[src/rtl/accum_ctrl_pkg.sv]
// ---------------------------------------------------------------------------
// accum_ctrl_pkg : opcodes, state encoding and control-word fields for the
// accumulator CPU control unit (ACCUM_ILLEGAL_TRAP_EN adds the TRAP state).
// Rev 1.0
// ---------------------------------------------------------------------------
`default_nettype none

package accum_ctrl_pkg;

   localparam logic [3:0] OP_HALT = 4'h0;
   localparam logic [3:0] OP_LDA  = 4'h1;
   localparam logic [3:0] OP_STA  = 4'h2;
   localparam logic [3:0] OP_ADD  = 4'h3;
   localparam logic [3:0] OP_SUB  = 4'h4;
   localparam logic [3:0] OP_AND  = 4'h5;
   localparam logic [3:0] OP_ORR  = 4'h6;
   localparam logic [3:0] OP_ADDI = 4'h7;
   localparam logic [3:0] OP_BEQ  = 4'h8;
   localparam logic [3:0] OP_BNE  = 4'h9;
   localparam logic [3:0] OP_JMP  = 4'hA;
   localparam logic [3:0] OP_PUSH = 4'hB;
   localparam logic [3:0] OP_POP  = 4'hC;

   typedef enum logic [3:0] {
      ST_INIT     = 4'd0,
      ST_FETCH    = 4'd1,
      ST_DECODE   = 4'd2,
      ST_MEM_RD   = 4'd3,
      ST_EXEC     = 4'd4,
      ST_MEM_WR   = 4'd5,
      ST_EXEC_I   = 4'd6,
      ST_BRANCH   = 4'd7,
      ST_JUMP     = 4'd8,
      ST_PUSH_DEC = 4'd9,
      ST_PUSH_WR  = 4'd10,
      ST_POP_ADR  = 4'd11,
      ST_POP_RD   = 4'd12,
      ST_POP_WB   = 4'd13,
      ST_HALT     = 4'd14
`ifdef ACCUM_ILLEGAL_TRAP_EN
      ,
      ST_TRAP     = 4'd15
`endif
   } state_e;

   localparam logic [1:0] PCSRC_ALU    = 2'd0;
   localparam logic [1:0] PCSRC_ZE     = 2'd1;
   localparam logic [1:0] PCSRC_ALUOUT = 2'd2;

   localparam logic [1:0] MADDR_PC     = 2'd0;
   localparam logic [1:0] MADDR_SEL    = 2'd1;
   localparam logic [1:0] MADDR_ALUOUT = 2'd2;

   localparam logic       MDATA_ACC    = 1'b0;

   localparam logic [1:0] SRCA_PC      = 2'd0;
   localparam logic [1:0] SRCA_ACC     = 2'd1;
   localparam logic [1:0] SRCA_SP      = 2'd2;

   localparam logic [2:0] SRCB_STEP    = 3'd0;
   localparam logic [2:0] SRCB_MDR     = 3'd1;
   localparam logic [2:0] SRCB_SE      = 3'd2;
   localparam logic [2:0] SRCB_ZE      = 3'd3;
   localparam logic [2:0] SRCB_SL1     = 3'd4;
   localparam logic [2:0] SRCB_ZERO    = 3'd5;

   localparam logic [2:0] ALU_ADD      = 3'd0;
   localparam logic [2:0] ALU_SUB      = 3'd1;
   localparam logic [2:0] ALU_AND      = 3'd2;
   localparam logic [2:0] ALU_OR       = 3'd3;
   localparam logic [2:0] ALU_PASSB    = 3'd4;

   typedef struct packed {
      logic       pc_write;
      logic       branch;
      logic       bne_or_beq;
      logic [1:0] pc_src;
      logic       ir_write;
      logic [1:0] mem_addr;
      logic       mem_data;
      logic       mem_write;
      logic       acc_write;
      logic       sp_write;
      logic [1:0] alu_src_a;
      logic [2:0] alu_src_b;
      logic [2:0] alu_op;
   } ctrl_word_t;

   localparam ctrl_word_t CTRL_IDLE = '0;

   // ALU operation for the register-memory instructions finishing in EXEC.
   function automatic logic [2:0] exec_alu_op(input logic [3:0] op);
      logic [2:0] alu;
      case (op)
         OP_LDA:  alu = ALU_PASSB;
         OP_ADD:  alu = ALU_ADD;
         OP_SUB:  alu = ALU_SUB;
         OP_AND:  alu = ALU_AND;
         OP_ORR:  alu = ALU_OR;
         default: alu = ALU_ADD;
      endcase
      return alu;
   endfunction

endpackage

`default_nettype wire

[src/rtl/accum_ctrl_decode.sv]
// ---------------------------------------------------------------------------
// accum_ctrl_decode : combinational map from (state, latched opcode) to the
// datapath control word. Anything not driven in a state stays 0.
// Rev 1.0
// ---------------------------------------------------------------------------
`default_nettype none

module accum_ctrl_decode
   import accum_ctrl_pkg::*;
(
   input  state_e     state,
   input  logic [3:0] op_q,
   output ctrl_word_t ctrl
);

   always_comb begin
      ctrl = CTRL_IDLE;
      case (state)
         ST_FETCH: begin
            ctrl.mem_addr  = MADDR_PC;
            ctrl.ir_write  = 1'b1;
            ctrl.alu_src_a = SRCA_PC;
            ctrl.alu_src_b = SRCB_STEP;
            ctrl.alu_op    = ALU_ADD;
            ctrl.pc_src    = PCSRC_ALU;
            ctrl.pc_write  = 1'b1;
         end
         // Speculative branch target computed here lands in ALUOut.
         ST_DECODE: begin
            ctrl.alu_src_a = SRCA_PC;
            ctrl.alu_src_b = SRCB_SL1;
            ctrl.alu_op    = ALU_ADD;
         end
         ST_MEM_RD: begin
            ctrl.mem_addr  = MADDR_SEL;
         end
         ST_EXEC: begin
            ctrl.alu_src_a = SRCA_ACC;
            ctrl.alu_src_b = SRCB_MDR;
            ctrl.alu_op    = exec_alu_op(op_q);
            ctrl.acc_write = 1'b1;
         end
         ST_MEM_WR: begin
            ctrl.mem_addr  = MADDR_SEL;
            ctrl.mem_data  = MDATA_ACC;
            ctrl.mem_write = 1'b1;
         end
         ST_EXEC_I: begin
            ctrl.alu_src_a = SRCA_ACC;
            ctrl.alu_src_b = SRCB_SE;
            ctrl.alu_op    = ALU_ADD;
            ctrl.acc_write = 1'b1;
         end
         // Zero is resolved by the PC block, so taken/not-taken look alike here.
         ST_BRANCH: begin
            ctrl.alu_src_a  = SRCA_ACC;
            ctrl.alu_src_b  = SRCB_ZERO;
            ctrl.alu_op     = ALU_SUB;
            ctrl.branch     = 1'b1;
            ctrl.bne_or_beq = op_q[0];
            ctrl.pc_src     = PCSRC_ALUOUT;
         end
         ST_JUMP: begin
            ctrl.pc_src   = PCSRC_ZE;
            ctrl.pc_write = 1'b1;
         end
         ST_PUSH_DEC: begin
            ctrl.alu_src_a = SRCA_SP;
            ctrl.alu_src_b = SRCB_STEP;
            ctrl.alu_op    = ALU_SUB;
            ctrl.sp_write  = 1'b1;
         end
         ST_PUSH_WR: begin
            ctrl.mem_addr  = MADDR_ALUOUT;
            ctrl.mem_data  = MDATA_ACC;
            ctrl.mem_write = 1'b1;
         end
         ST_POP_ADR: begin
            ctrl.alu_src_a = SRCA_SP;
            ctrl.alu_src_b = SRCB_ZERO;
            ctrl.alu_op    = ALU_ADD;
         end
         ST_POP_RD: begin
            ctrl.mem_addr  = MADDR_ALUOUT;
            ctrl.alu_src_a = SRCA_SP;
            ctrl.alu_src_b = SRCB_STEP;
            ctrl.alu_op    = ALU_ADD;
            ctrl.sp_write  = 1'b1;
         end
         ST_POP_WB: begin
            ctrl.alu_src_b = SRCB_MDR;
            ctrl.alu_op    = ALU_PASSB;
            ctrl.acc_write = 1'b1;
         end
         default: ctrl = CTRL_IDLE;
      endcase
   end

endmodule

`default_nettype wire

[src/rtl/accum_control_unit.sv]
// ---------------------------------------------------------------------------
// accum_control_unit : multicycle Moore control FSM for the 16-bit
// accumulator CPU. Define ACCUM_ILLEGAL_TRAP_EN to trap opcodes D-F.
// Rev 1.0
// ---------------------------------------------------------------------------
`default_nettype none

module accum_control_unit
   import accum_ctrl_pkg::*;
#(
   parameter int PC_STEP = 2
)(
   input  logic       CLK,
   input  logic       reset,
   input  logic [3:0] opcode,
   input  logic       Zero,
   output logic       PCWrite,
   output logic       Branch,
   output logic       bneOrbeq,
   output logic [1:0] PCSrc,
   output logic       IRWrite,
   output logic [1:0] MemAddr,
   output logic       MemData,
   output logic       MemWrite,
   output logic       AccWrite,
   output logic       SpWrite,
   output logic [1:0] ALUSrcA,
   output logic [2:0] ALUSrcB,
   output logic [2:0] ALUOp,
   output logic       halted,
   output logic       illegal,
   output logic [3:0] state_dbg
);

   state_e     state_q, state_d;
   logic [3:0] op_q, op_d;
   logic       halted_q, halted_d;
   ctrl_word_t ctrl_w;

   // Zero only steers the PC block; PC_STEP is applied in the datapath adder.
   logic unused_inputs;
   assign unused_inputs = Zero ^ PC_STEP[0];

   always_comb begin
      state_d = state_q;
      op_d    = op_q;
      case (state_q)
         ST_INIT:     state_d = ST_FETCH;
         ST_FETCH:    state_d = ST_DECODE;
         ST_DECODE: begin
            op_d = opcode;
            case (opcode)
               OP_HALT:                        state_d = ST_HALT;
               OP_LDA, OP_ADD, OP_SUB,
               OP_AND, OP_ORR:                 state_d = ST_MEM_RD;
               OP_STA:                         state_d = ST_MEM_WR;
               OP_ADDI:                        state_d = ST_EXEC_I;
               OP_BEQ, OP_BNE:                 state_d = ST_BRANCH;
               OP_JMP:                         state_d = ST_JUMP;
               OP_PUSH:                        state_d = ST_PUSH_DEC;
               OP_POP:                         state_d = ST_POP_ADR;
`ifdef ACCUM_ILLEGAL_TRAP_EN
               default:                        state_d = ST_TRAP;
`else
               default:                        state_d = ST_FETCH;
`endif
            endcase
         end
         ST_MEM_RD:   state_d = ST_EXEC;
         ST_EXEC:     state_d = ST_FETCH;
         ST_MEM_WR:   state_d = ST_FETCH;
         ST_EXEC_I:   state_d = ST_FETCH;
         ST_BRANCH:   state_d = ST_FETCH;
         ST_JUMP:     state_d = ST_FETCH;
         ST_PUSH_DEC: state_d = ST_PUSH_WR;
         ST_PUSH_WR:  state_d = ST_FETCH;
         ST_POP_ADR:  state_d = ST_POP_RD;
         ST_POP_RD:   state_d = ST_POP_WB;
         ST_POP_WB:   state_d = ST_FETCH;
         ST_HALT:     state_d = ST_HALT;
`ifdef ACCUM_ILLEGAL_TRAP_EN
         ST_TRAP:     state_d = ST_TRAP;
`endif
         default:     state_d = ST_INIT;
      endcase
   end

`ifdef ACCUM_ILLEGAL_TRAP_EN
   logic illegal_q, illegal_d;

   always_comb begin
      illegal_d = illegal_q | (state_d == ST_TRAP);
      halted_d  = halted_q | (state_d == ST_HALT) | (state_d == ST_TRAP);
   end

   always_ff @(posedge CLK or negedge reset) begin
      if (!reset) begin
         state_q   <= ST_INIT;
         op_q      <= 4'h0;
         halted_q  <= 1'b0;
         illegal_q <= 1'b0;
      end else begin
         state_q   <= state_d;
         op_q      <= op_d;
         halted_q  <= halted_d;
         illegal_q <= illegal_d;
      end
   end

   assign illegal = illegal_q;
`else
   always_comb begin
      halted_d = halted_q | (state_d == ST_HALT);
   end

   always_ff @(posedge CLK or negedge reset) begin
      if (!reset) begin
         state_q  <= ST_INIT;
         op_q     <= 4'h0;
         halted_q <= 1'b0;
      end else begin
         state_q  <= state_d;
         op_q     <= op_d;
         halted_q <= halted_d;
      end
   end

   assign illegal = 1'b0;
`endif

   accum_ctrl_decode u_decode (
      .state (state_q),
      .op_q  (op_q),
      .ctrl  (ctrl_w)
   );

   assign PCWrite   = ctrl_w.pc_write;
   assign Branch    = ctrl_w.branch;
   assign bneOrbeq  = ctrl_w.bne_or_beq;
   assign PCSrc     = ctrl_w.pc_src;
   assign IRWrite   = ctrl_w.ir_write;
   assign MemAddr   = ctrl_w.mem_addr;
   assign MemData   = ctrl_w.mem_data;
   assign MemWrite  = ctrl_w.mem_write;
   assign AccWrite  = ctrl_w.acc_write;
   assign SpWrite   = ctrl_w.sp_write;
   assign ALUSrcA   = ctrl_w.alu_src_a;
   assign ALUSrcB   = ctrl_w.alu_src_b;
   assign ALUOp     = ctrl_w.alu_op;
   assign halted    = halted_q;
   assign state_dbg = state_q;

   a_pc_load_exclusive: assert property (@(posedge CLK) disable iff (!reset)
      !(PCWrite && Branch));
   a_no_write_during_fetch: assert property (@(posedge CLK) disable iff (!reset)
      !(MemWrite && IRWrite));

endmodule

`default_nettype wire

[config.mk]
export PLATFORM = ihp-sg13g2
export DESIGN_NAME = accum_control_unit
export DESIGN_NICKNAME = d
export VERILOG_FILES = /design/src/rtl/accum_ctrl_pkg.sv /design/src/rtl/accum_ctrl_decode.sv /design/src/rtl/accum_control_unit.sv
export SDC_FILE = /design/constraint.sdc
export NUM_CORES = 1
export LEC_CHECK = 0
export BUFFER_PORTS_ARGS = -buffer_cell sg13g2_buf_2
export CORE_AREA = 18 18 81 84
export DETAILED_ROUTE_END_ITERATION = 16
export DIE_AREA = 0 0 99 102
export SYNTH_ARGS = -nofsm -noshare
export SYNTH_HDL_FRONTEND = slang
export SYNTH_HIERARCHICAL = 1
export SYNTH_SLANG_ARGS = --single-unit
[constraint.sdc]
create_clock -name CLK -period 2.85 [get_ports CLK]
set_clock_uncertainty 0.1 [all_clocks]
set_input_delay 0.57 -clock CLK [delete_from_list [all_inputs] [get_ports CLK]]
set_output_delay 0.57 -clock CLK [all_outputs]
set_load 0.01 [all_outputs]
==> results of run 1 <==
==> worst reg2reg max path, stage delays in order, from the launching register on <==
cell	delay, ns
sg13g2_dfrbpq_1	0.24
sg13g2_buf_1	0.17
sg13g2_nand2b_1	0.10
sg13g2_nand2b_2	0.19
sg13g2_a221oi_1	0.15
sg13g2_o21ai_1	0.10
sg13g2_o21ai_1	0.10
==> cell type report <==
type | instances | area, um2 | share of cell area, %
Multi-Input combinational cell | 88 | 900 | 51.6
Sequential cell | 9 | 441 | 25.3
Timing Repair Buffer | 39 | 336 | 19.2
Clock buffer | 3 | 27.2 | 1.56
Inverter | 4 | 21.8 | 1.25
Tie cell | 2 | 14.5 | 0.832
Clock inverter | 1 | 5.44 | 0.312
==> final timing paths <==
check | start | to | depth (start not counted)
min reg2reg | halted | halted | 2
max | state_dbg[0] | ALUSrcB[0] | 6
min in group asynchronous | reset | halted | 1
min | halted | halted | 2
max reg2reg | state_dbg[1] | halted | 6
max in group asynchronous | reset | op_q[0] | 2
==> cell families after synthesis <==
| group | Yosys count | share of synthesized area (%) |
|---|---|---|
| AND/OR/NAND/NOR | 58 | 36.6 |
| AO/OA/AOI/OAI | 22 | 14.3 |
| buffers and inverters | 12 | 10.1 |
| flip-flops | 9 | 29.2 |
| XOR/XNOR | 5 | 4.81 |
| multiplexers | 3 | 3.97 |
| other | 2 | 0.963 |
==> through the flow <==
stage	instances	hold WS [ns]	worst slack, ns
4_1_cts	146	0.200	0.916
6_report	146	0.195	0.914
3_5_place_dp	142	0.182	1.11
5_1_grt	146	0.227	0.800
2_1_floorplan	111	0.181	1.47
3_3_place_gp	142	0.176	1.19
==> state kept, by name, summed over array words and instances (netlist names) <==
signal,cells
halted,1
state_dbg,4
op_q,4
==> Yosys cell counts <==
library cell / instances
sg13g2_nor2b_2: 2
sg13g2_nand3_1: 5
sg13g2_buf_4: 1
sg13g2_buf_1: 3
sg13g2_nor2_1: 8
sg13g2_nand2b_2: 1
sg13g2_mux2_2: 3
sg13g2_or3_1: 1
sg13g2_xor2_1: 2
sg13g2_nand2_2: 1
sg13g2_tielo: 2
sg13g2_nand2_1: 8
sg13g2_or2_1: 3
sg13g2_nor2_2: 2
sg13g2_nor4_1: 1
sg13g2_a22oi_1: 6
sg13g2_inv_1: 4
sg13g2_nand3b_1: 1
sg13g2_nor2b_1: 8
sg13g2_nor4_2: 2
sg13g2_and2_2: 1
sg13g2_o21ai_1: 9
sg13g2_nand2b_1: 8
sg13g2_and2_1: 6
sg13g2_xnor2_1: 3
sg13g2_buf_8: 4
sg13g2_a21oi_1: 6
sg13g2_a221oi_1: 1
sg13g2_dfrbpq_1: 9
==> per-layer routing <==
layer / up-vias / global-route usage (%) / wire, um
Metal1: 445 / - / -
Metal2: 366 / 13.0 / 1800
Metal3: 8 / 6.13 / 1340
Metal4: 0 / 0.141 / 30
Metal5: - / 0 / 0
==> report_power, final <==
group | total, mW | internal [mW] | switching [mW]
combinational | 0.378 | 0.180 | 0.199
sequential | 0.275 | 0.238 | 0.0368
clock | 0.0492 | 0.0219 | 0.0271
==> metrics.log, run 1 <==
INFO  metric timing.setup.tns = 0 ns
INFO  metric drc_errors = 0
INFO  metric cts_setup_buffers = 0
INFO  metric power-per-cell-area = 402 mW/mm2
INFO  metric worstHoldPathType = flop to flop
INFO  metric layout.cells.most_common_list = sg13g2_buf_2, sg13g2_buf_1, sg13g2_o21ai_1, sg13g2_dfrbpq_1
INFO  metric synth_cells = 111
INFO  metric critical-path-max-stage-delay = 0.24 ns
INFO  metric setup-violations-final = 0
INFO  metric maxCapViolations = 0
INFO  metric fp.dieH = 102 um
INFO  metric top_delay_family_on_crit_path = buffers and inverters
INFO  metric start_util = 37.6%
INFO  metric timing.setup.critical_path_class = flop to output pin
INFO  metric cp_slowest_cell = sg13g2_dfrbpq_1
INFO  metric ctsResizeCount = 0
INFO  metric static-leakage-power = 145 nW
INFO  metric final_ant_viol_nets = 0
INFO  metric mappedNetlistNets = 118
INFO  metric gp_congestion = 0.488
INFO  metric io_buffers = 29
INFO  metric average_footprint_of_a_synthesized_cell = 13.6 um2
INFO  metric globalRoute.totalOverflow = 0
INFO  metric path_clk_slew = 0.06 ns
INFO  metric area.growth.synth_to_final = 15.8%
INFO  metric max_clock_freq = 516 MHz
INFO  metric timing.critical_path.from_type = flop
INFO  metric maxSlewHeadroom = 91.1%
INFO  metric ys_ff_latch = 9
INFO  metric cts_tree = done
INFO  metric synth.distinct_cells = 29
INFO  metric first_global_vias = 810
INFO  metric maxSlewViolCount = 0
INFO  metric cts-buffers-inserted = 3
INFO  metric final_common_cell = sg13g2_buf_2
INFO  metric floorplan.die_area = 0.0101 mm2
INFO  metric total_power = 702 uW
INFO  metric insertion_delay = 0.16 ns
INFO  metric placed_area = 0.00171 mm2
INFO  metric critPathCaptureType = output pin
INFO  metric route.vias.total = 819
INFO  metric largest_net_degree_at_the_start_of_global_routing = 9
INFO  metric grt_antenna_before_repair = 0
INFO  metric die_x_extent = 99 um
INFO  metric route.detailed.vias_per_inst = 5.61
INFO  metric timing.critical_path.cells = buf_1 > buf_1 > nor2b_1 > nand3_1 > nand3_1 > buf_2
INFO  metric fin_nets = 154
INFO  metric fillCellCount = 280
INFO  metric timing.critical_path.arrival = 1.27 ns
INFO  metric placement_rows = 17
INFO  metric firstDrtPassIters = 4
INFO  metric wirelength = 3170 um
INFO  metric clk_path_buf_depth = 2
INFO  metric synth_sequential_area_ratio = 29.2%
INFO  metric crit_required = 2.18 ns
INFO  metric fraction_of_post_synthesis_cell_area_in_the_top_cell_type_by_area = 29.2%
INFO  metric drive_gt1_share = 30.1%
INFO  metric timing_hold_violations_final = 0
INFO  metric clock_tree.root_cell = sg13g2_buf_2
INFO  metric critical_path_buf_inv_count = 3
INFO  metric layout.cell_area.non_filler = 0.00175 mm2
INFO  metric ys_warn_count = 4
INFO  metric syn-cell-area = 0.00151 mm2
INFO  metric fanout_violations = 0
INFO  metric clock_sink_count = 9
INFO  metric initialDrtViolationCount = 42
INFO  metric r2r_setup_slack = 1.58 ns
INFO  metric antenna_cells_inserted = 0
INFO  metric top_level_i_o_count = 33
INFO  metric critical_path_peak_fanout = 7
INFO  metric dp.final_hpwl = 2640 um
INFO  metric cts.htree.levels = 1
INFO  metric global_route.usage.total = 4.64%
INFO  metric well_tap_count = 0
INFO  metric result_of_the_run = finished, final reports clean
INFO  metric grt_pass1_wl = 5150 um
INFO  metric period_share = 67.9%
INFO  metric grt_setup_unrepaired = no
INFO  metric final_period_minus_worst_setup_slack = 1.94 ns
INFO  metric netlist.top_cell.by_area = sg13g2_dfrbpq_1
INFO  metric cts-hold-fix-buffers = 0
INFO  metric placeableCoreArea = 0.00401 mm2
INFO  metric worst_slew_pin_slew = 0.222 ns
INFO  metric ir_worst_vdd = 2.62 mV
INFO  metric yosys-top-cells-area = sg13g2_dfrbpq_1, sg13g2_buf_8, sg13g2_o21ai_1
INFO  metric layout.core_utilization = 43.5%
INFO  metric routed_wire_length_per_instance = 21.7 um
No activity file was read; power rests on OpenSTA's default activity.
==> run 2, diff against run 1 <==
--- a/config.mk
+++ b/config.mk
@@ -5,6 +5,7 @@
 export SDC_FILE = /design/constraint.sdc
 export NUM_CORES = 1
 export LEC_CHECK = 0
+export ABC_AREA = 1
 export BUFFER_PORTS_ARGS = -buffer_cell sg13g2_buf_2
 export CORE_AREA = 18 18 81 84
 export DETAILED_ROUTE_END_ITERATION = 16
==> constraint.sdc (replaced) <==
create_clock -name CLK -period 1.9 [get_ports CLK]
set_clock_uncertainty 0.1 [all_clocks]
set_input_delay 0.38 -clock CLK [delete_from_list [all_inputs] [get_ports CLK]]
set_output_delay 0.38 -clock CLK [all_outputs]
set_load 0.01 [all_outputs]
==> run 2 against run 1 <==
Non-clock buffer count shrank 6. Sequential power grew 49%. Wire length shrank 6.9%. Clock power grew 52%. Global-route usage shrank 0.45 points. Final area shrank 3.4%. Combinational power grew 28%. Via count shrank 5.0%. Power grew 38%. Flip-flop and latch count is the same. Core utilization shrank 1.5 points. Critical endpoint is now ALUOp[0]. Largest power group unchanged.
==> metrics.log, run 2 <==
INFO  metric fanout_violations = 0
INFO  metric ys_warn_count = 4
INFO  metric global_route.usage.total = 4.19%
INFO  metric clock_sink_count = 9
INFO  metric power.share.combinational = 50.0%
INFO  metric final_common_cell = sg13g2_buf_2
INFO  metric layout.cells.most_common_list = sg13g2_buf_2, sg13g2_nand2_1, sg13g2_nor2_1
INFO  metric timing.critical_path.arrival = 0.90 ns
INFO  metric cts.htree.levels = 1
INFO  metric clk_path_buf_depth = 2
INFO  metric drive_gt1_share = 31.4%
INFO  metric ir_worst_vdd = 4.99 mV
INFO  metric initialDrtViolationCount = 49
INFO  metric setup-violations-final = 0
INFO  metric timing.critical_path.from_type = flop
INFO  metric p_switching = 373 uW
INFO  metric globalRoute.totalOverflow = 0
INFO  metric io_buffers = 29
INFO  metric fp.dieH = 102 um
INFO  metric fin_nets = 164
INFO  metric swShare = 38.5%
INFO  metric drc_errors = 0
INFO  metric routed_wire_length_per_instance = 18.9 um
INFO  metric top_level_i_o_count = 33
INFO  metric antenna_cells_inserted = 0
INFO  metric die_x_extent = 99 um
INFO  metric multi_input_comb_area = 791 um2
INFO  metric wirelength = 2960 um
INFO  metric synth_sequential_area_ratio = 31.9%
INFO  metric hold-worst-slack = 0.197 ns
INFO  metric critical_path.most_common_cell = sg13g2_nand2_1
INFO  metric synth.cells.most_frequent = sg13g2_nand2_1, sg13g2_nor2_1, sg13g2_inv_1
INFO  metric dp_cells = 152
INFO  metric area.sequential = 441 um2
INFO  metric final_ant_viol_nets = 0
INFO  metric firstDrtPassIters = 4
INFO  metric critical_path_peak_fanout = 6
INFO  metric path_clk_slew = 0.06 ns
INFO  metric netlist.top_cell.by_area = sg13g2_dfrbpq_1
INFO  metric setup_ws = 0.515 ns
INFO  metric cts-buffers-inserted = 3
INFO  metric max_clock_freq = 722 MHz
INFO  metric cts-hold-fix-buffers = 0
INFO  metric clock_tree.root_cell = sg13g2_buf_2
INFO  metric final_period_minus_worst_setup_slack = 1.38 ns
INFO  metric grt_setup_unrepaired = no
INFO  metric first_global_vias = 791
INFO  metric timing.critical_path.cells = nand2_1 > nor2_1 > a21oi_1 > nand2_1 > buf_2
INFO  metric critical-path-max-stage-delay = 0.26 ns
INFO  metric well_tap_count = 0
INFO  metric yosys-top-cells-area = sg13g2_dfrbpq_1, sg13g2_nand2_1, sg13g2_nor2_1
INFO  metric crit_required = 1.42 ns
INFO  metric placeableCoreArea = 0.00401 mm2
INFO  metric mappedNetlistNets = 129
INFO  metric largest_net_degree_at_the_start_of_global_routing = 9
INFO  metric cp_slowest_cell = sg13g2_dfrbpq_1
INFO  metric gp_congestion = 0.505
INFO  metric worst_slew_pin_slew = 0.225 ns
INFO  metric start_util = 34.5%
INFO  metric timing.setup.tns = 0 ns
INFO  metric intPower = 597 uW
INFO  metric ctsResizeCount = 0
INFO  metric static-leakage-power = 148 nW
INFO  metric ys_ff_latch = 9
INFO  metric timing_hold_violations_final = 0
INFO  metric result_of_the_run = finished, final reports clean
INFO  metric maxSlewViolCount = 0
INFO  metric floorplan.die_area = 0.0101 mm2
INFO  metric fraction_of_post_synthesis_cell_area_in_the_top_cell_type_by_area = 31.9%
INFO  metric syn-cell-area = 0.00138 mm2
INFO  metric cts_setup_buffers = 0
INFO  metric ys.flop_type = sg13g2_dfrbpq_1
INFO  metric critPathCaptureType = output pin
INFO  metric average_footprint_of_a_synthesized_cell = 11.3 um2
INFO  metric worstHoldPathType = flop to flop
INFO  metric layoutNonFillerInstCount = 156
INFO  metric grt_antenna_before_repair = 0
INFO  metric route.vias.total = 778
INFO  metric synth.distinct_cells = 22
INFO  metric cts_tree = done
INFO  metric synth_cells = 122
INFO  metric clock_power_share = 7.7%
INFO  metric power-per-cell-area = 575 mW/mm2
INFO  metric placement_rows = 17
INFO  metric period_share = 72.9%
INFO  metric maxCapViolations = 0
INFO  metric critical_path_buf_inv_count = 1
INFO  metric placement.setup.worst_slack = 0.621 ns
INFO  metric route.detailed.vias_per_inst = 4.99
INFO  metric power.share.sequential = 42.3%
INFO  metric fillCellCount = 288
INFO  metric timing.setup.critical_path_class = flop to output pin
INFO  metric yosys.cell_count.top_type = sg13g2_nand2_1
INFO  metric grt_pass1_wl = 4760 um
INFO  metric top_delay_family_on_crit_path = simple AND/OR/NAND/NOR gates
INFO  metric maxSlewHeadroom = 91.0%
INFO  metric insertion_delay = 0.16 ns
INFO  metric dp.final_hpwl = 2520 um
INFO  metric area.growth.synth_to_final = 21.9%
-- run 2: changes by cell type after synthesis, sizes merged, moves of 3 or more --
cell    previous run  this run
and2               7         0
nand2b             9         6
inv                4        19
buf                8         3
a22oi              6         1
nand2              9        28
nor3               0         3
or2                3         0
xnor2              3         0
nor4               3         0
nor2b             10         3
nor2              10        25
-- run 2: metal layers --
metal   global-route usage (%)  share of wire, %  vias to the layer above  wire [um]
Metal4                       0               1.6                        0         46
Metal1                       -                 -                      444          -
Metal3                    6.80                48                        9       1430
Metal2                    10.3                50                      325       1480
Metal5                       0                 0                        -          0
-- run 2: cell families (layout without fill, tap and decap cells) --
group | Yosys count | in the layout | synth area share, %
AOI/OAI and AO/OA | 14 | 14 | 9.32
xor gates and xnor gates | 1 | 1 | 1.05
buffers and inverters | 22 | 56 | 9.84
DFF | 9 | 9 | 31.9
muxes | 2 | 2 | 2.89
other | 2 | 2 | 1.05
and+or+nand+nor | 72 | 72 | 44.0
-- run 2: area by class of cell --
class | count | share of cell area, %
clock buffer | 3 | 1.61
timing repair buffer | 33 | 17.3
sequential | 9 | 26.2
clock inverter | 1 | 0.323
tie | 2 | 0.861
multi-input combinational | 89 | 46.9
inverter | 19 | 6.78
-- run 2: final timing paths --
kind	startpoint	cells past startpoint	slack, ns	endpoint
hold reg to reg	halted	2	0.20	halted
min in group asynchronous	reset	1	0.28	halted
setup reg to reg	state_dbg[1]	9	0.71	halted
max in group asynchronous	reset	2	1.13	op_q[1]
hold / removal	halted	2	0.20	halted
setup / recovery	state_dbg[0]	5	0.52	ALUOp[0]
-- run 2: metrics by stage --
stage	total power [mW]	utilization (%)	area, um2
2_1_floorplan	0.723	-	1380
3_5_place_dp	0.903	41.2	1650
4_1_cts	0.978	42.0	1690
6_report	0.970	42.0	1690
5_1_grt	1.05	42.0	1690
3_3_place_gp	0.892	41.2	1650
-- run 2: tightest hold or removal path, delay by kind of cell (launching register included) --
family / cells / cell delay [ns]
flip-flops: 1 / 0.19
AND/OR/NAND/NOR: 1 / 0.05
buffers and inverters: 1 / 0.03
-- run 2: power by group through the flow --
stage	sequential [mW]	clock [mW]	combinational, mW
6_report	0.410	0.0749	0.485
4_1_cts	0.413	0.0762	0.489
5_1_grt	0.421	0.0833	0.549
2_1_floorplan	0.422	0	0.301
3_5_place_dp	0.417	0	0.486
3_3_place_gp	0.414	0	0.478
==> run 3, diff against run 2 <==
==> constraint.sdc (replaced) <==
create_clock -name CLK -period 1.16 [get_ports CLK]
set_clock_uncertainty 0.1 [all_clocks]
set_input_delay 0.232 -clock CLK [delete_from_list [all_inputs] [get_ports CLK]]
set_output_delay 0.232 -clock CLK [all_outputs]
set_load 0.01 [all_outputs]
==> run 3 against run 2 <==
Final area rose by 7.6%. Power rose by 75%. Via count rose by 6.4%. Die area did not move. Sequential power rose by 64%. Register-to-register slack got worse by 0.64 ns. Critical path depth rose by 1. First-iteration DRC count fell by 2.0%. Flip-flop and latch count did not move. Global-route usage fell by 0.24 points.
==> metrics.log, run 3 (same netlist as run 2, synthesis figures left out) <==
INFO  metric wirelength = 2930 um
INFO  metric start_util = 34.5%
INFO  metric layout.cell_area.non_filler = 0.00181 mm2
INFO  metric route.detailed.vias_per_inst = 4.96
INFO  metric dp_cells = 153
INFO  metric final_ant_viol_nets = 0
INFO  metric first_global_vias = 837
INFO  metric cts.htree.levels = 1
INFO  metric floorplan.die_area = 0.0101 mm2
INFO  metric grt_antenna_before_repair = 0
INFO  metric cts_tree = done
INFO  metric antenna_cells_inserted = 0
INFO  metric globalRoute.totalOverflow = 0
INFO  metric clock_tree.root_cell = sg13g2_buf_2
INFO  metric timing.setup.critical_path_class = flop to output pin
INFO  metric cts-hold-fix-buffers = 0
INFO  metric placed_area = 0.00166 mm2
INFO  metric crit_required = 0.83 ns
INFO  metric grt_setup_unrepaired = yes
INFO  metric timing.critical_path.cells = inv_1 > nand2_2 > nor2_2 > nand3_1 > nand2_1 > buf_2
INFO  metric gp_congestion = 0.503
INFO  metric timing.critical_path.from_type = flop
INFO  metric static-leakage-power = 143 nW
INFO  metric cp_slowest_cell = sg13g2_dfrbpq_2
INFO  metric final_period_minus_worst_setup_slack = 1.13 ns
INFO  metric area.growth.synth_to_final = 31.2%
INFO  metric maxCapViolations = 0
INFO  metric worstRegToRegCells = 9
INFO  metric r2r-end = halted
INFO  metric placement_rows = 17
INFO  metric grt_pass1_wl = 4610 um
INFO  metric critPathCaptureType = output pin
INFO  metric worstHoldPathType = primary input to async pin
INFO  metric fp.dieH = 102 um
INFO  metric period_share = 97.8%
INFO  metric result_of_the_run = finished, final reports clean
INFO  metric setup-violations-final = 0
INFO  metric worst_slew_pin_slew = 0.209 ns
INFO  metric ir_worst_vdd = 6.70 mV
INFO  metric route.vias.total = 828
INFO  metric critical-path-max-stage-delay = 0.22 ns
INFO  metric critical_path_peak_fanout = 6
INFO  metric total_power = 1.70 mW
INFO  metric r2r_setup_slack = 0.07 ns
INFO  metric final_common_cell = sg13g2_buf_2
INFO  metric global_route.usage.total = 3.95%
INFO  metric drive_gt1_share = 39.5%
INFO  metric clk_path_buf_depth = 2
INFO  metric fanout_violations = 0
INFO  metric worstSetupStartpoint = state_dbg[1]
INFO  metric critical_path_buf_inv_count = 2
INFO  metric firstDrtPassIters = 4
INFO  metric power-per-cell-area = 937 mW/mm2
INFO  metric timing_hold_violations_final = 0
INFO  metric maxSlewHeadroom = 91.6%
INFO  metric well_tap_count = 0
INFO  metric placeableCoreArea = 0.00401 mm2
INFO  metric routed_wire_length_per_instance = 17.5 um
INFO  metric layout.core_utilization = 45.2%
INFO  metric largest_net_degree_at_the_start_of_global_routing = 9
INFO  metric path_clk_slew = 0.05 ns
INFO  metric io_buffers = 29
INFO  metric maxSlewViolCount = 0
INFO  metric drc_errors = 0
INFO  metric insertion_delay = 0.15 ns
INFO  metric cts-buffers-inserted = 3
INFO  metric top_delay_family_on_crit_path = simple AND/OR/NAND/NOR gates
INFO  metric top_level_i_o_count = 33
INFO  metric max_clock_freq = 882 MHz
INFO  metric layoutNonFillerInstCount = 167
INFO  metric timing.critical_path.arrival = 0.80 ns
INFO  metric path_depth = 6
INFO  metric worst_r2r_startpoint = state_dbg[0]
INFO  metric fin_nets = 175
INFO  metric die_x_extent = 99 um
INFO  metric dp.final_hpwl = 2430 um
INFO  metric clock_sink_count = 9
INFO  metric initialDrtViolationCount = 48
INFO  metric layout.cells.most_common_list = sg13g2_buf_2, sg13g2_nand2_1, sg13g2_nor2_1
-- run 3: changes by cell type in the layout (fill, tap and decap cells not counted), sizes merged --
cell,delta
buf,+11
-- run 3: power breakdown --
part / switching, mW / internal, mW
Combinational: 0.514 / 0.398
Clock: 0.0607 / 0.0538
Sequential: 0.0759 / 0.597
-- run 3: layout make-up --
| cell class | count | area [um2] |
|---|---|---|
| fillers | 273 | 2200 |
| multi-input cells | 89 | 824 |
| flip-flops and latches | 9 | 448 |
| repair buffers | 44 | 379 |
| inverters | 19 | 116 |
| clock buffers | 3 | 27.2 |
| tie cells | 2 | 14.5 |
| clock inverters | 1 | 5.44 |
-- run 3: per-stage QoR --
stage / setup slack [ns] / TNS (ns) / hold slack (ns)
floorplan: 0.117 / 0 / 0.176
global placement: 0.0918 / 0 / 0.178
detailed placement: 0.0574 / 0 / 0.185
CTS: 0.0120 / 0 / 0.135
global route: -0.0628 / -0.349 / 0.129
finish: 0.0257 / 0 / 0.138
-- run 3: timing repair --
action	4_1_cts	5_1_grt
resized for setup	7	9
pin swaps	2	2
endpoints found under the setup margin	15	11
setup buffers	9	1
-- run 3: worst max path at each step --
stage / to / slack (ns)
detailed placement: halted / 0.06
finish: ALUOp[0] / 0.03
global placement: ALUOp[0] / 0.09
global route: ALUOp[2] / -0.06
CTS: ALUOp[2] / 0.01
floorplan: halted / 0.12
-- run 3: per-layer routing --
| layer | vias up | wire [um] | track usage [%] |
|---|---|---|---|
| Metal5 | - | 0 | 0 |
| Metal4 | 0 | 48 | 0 |
| Metal3 | 14 | 1430 | 6.80 |
| Metal2 | 348 | 1450 | 9.21 |
| Metal1 | 466 | - | - |
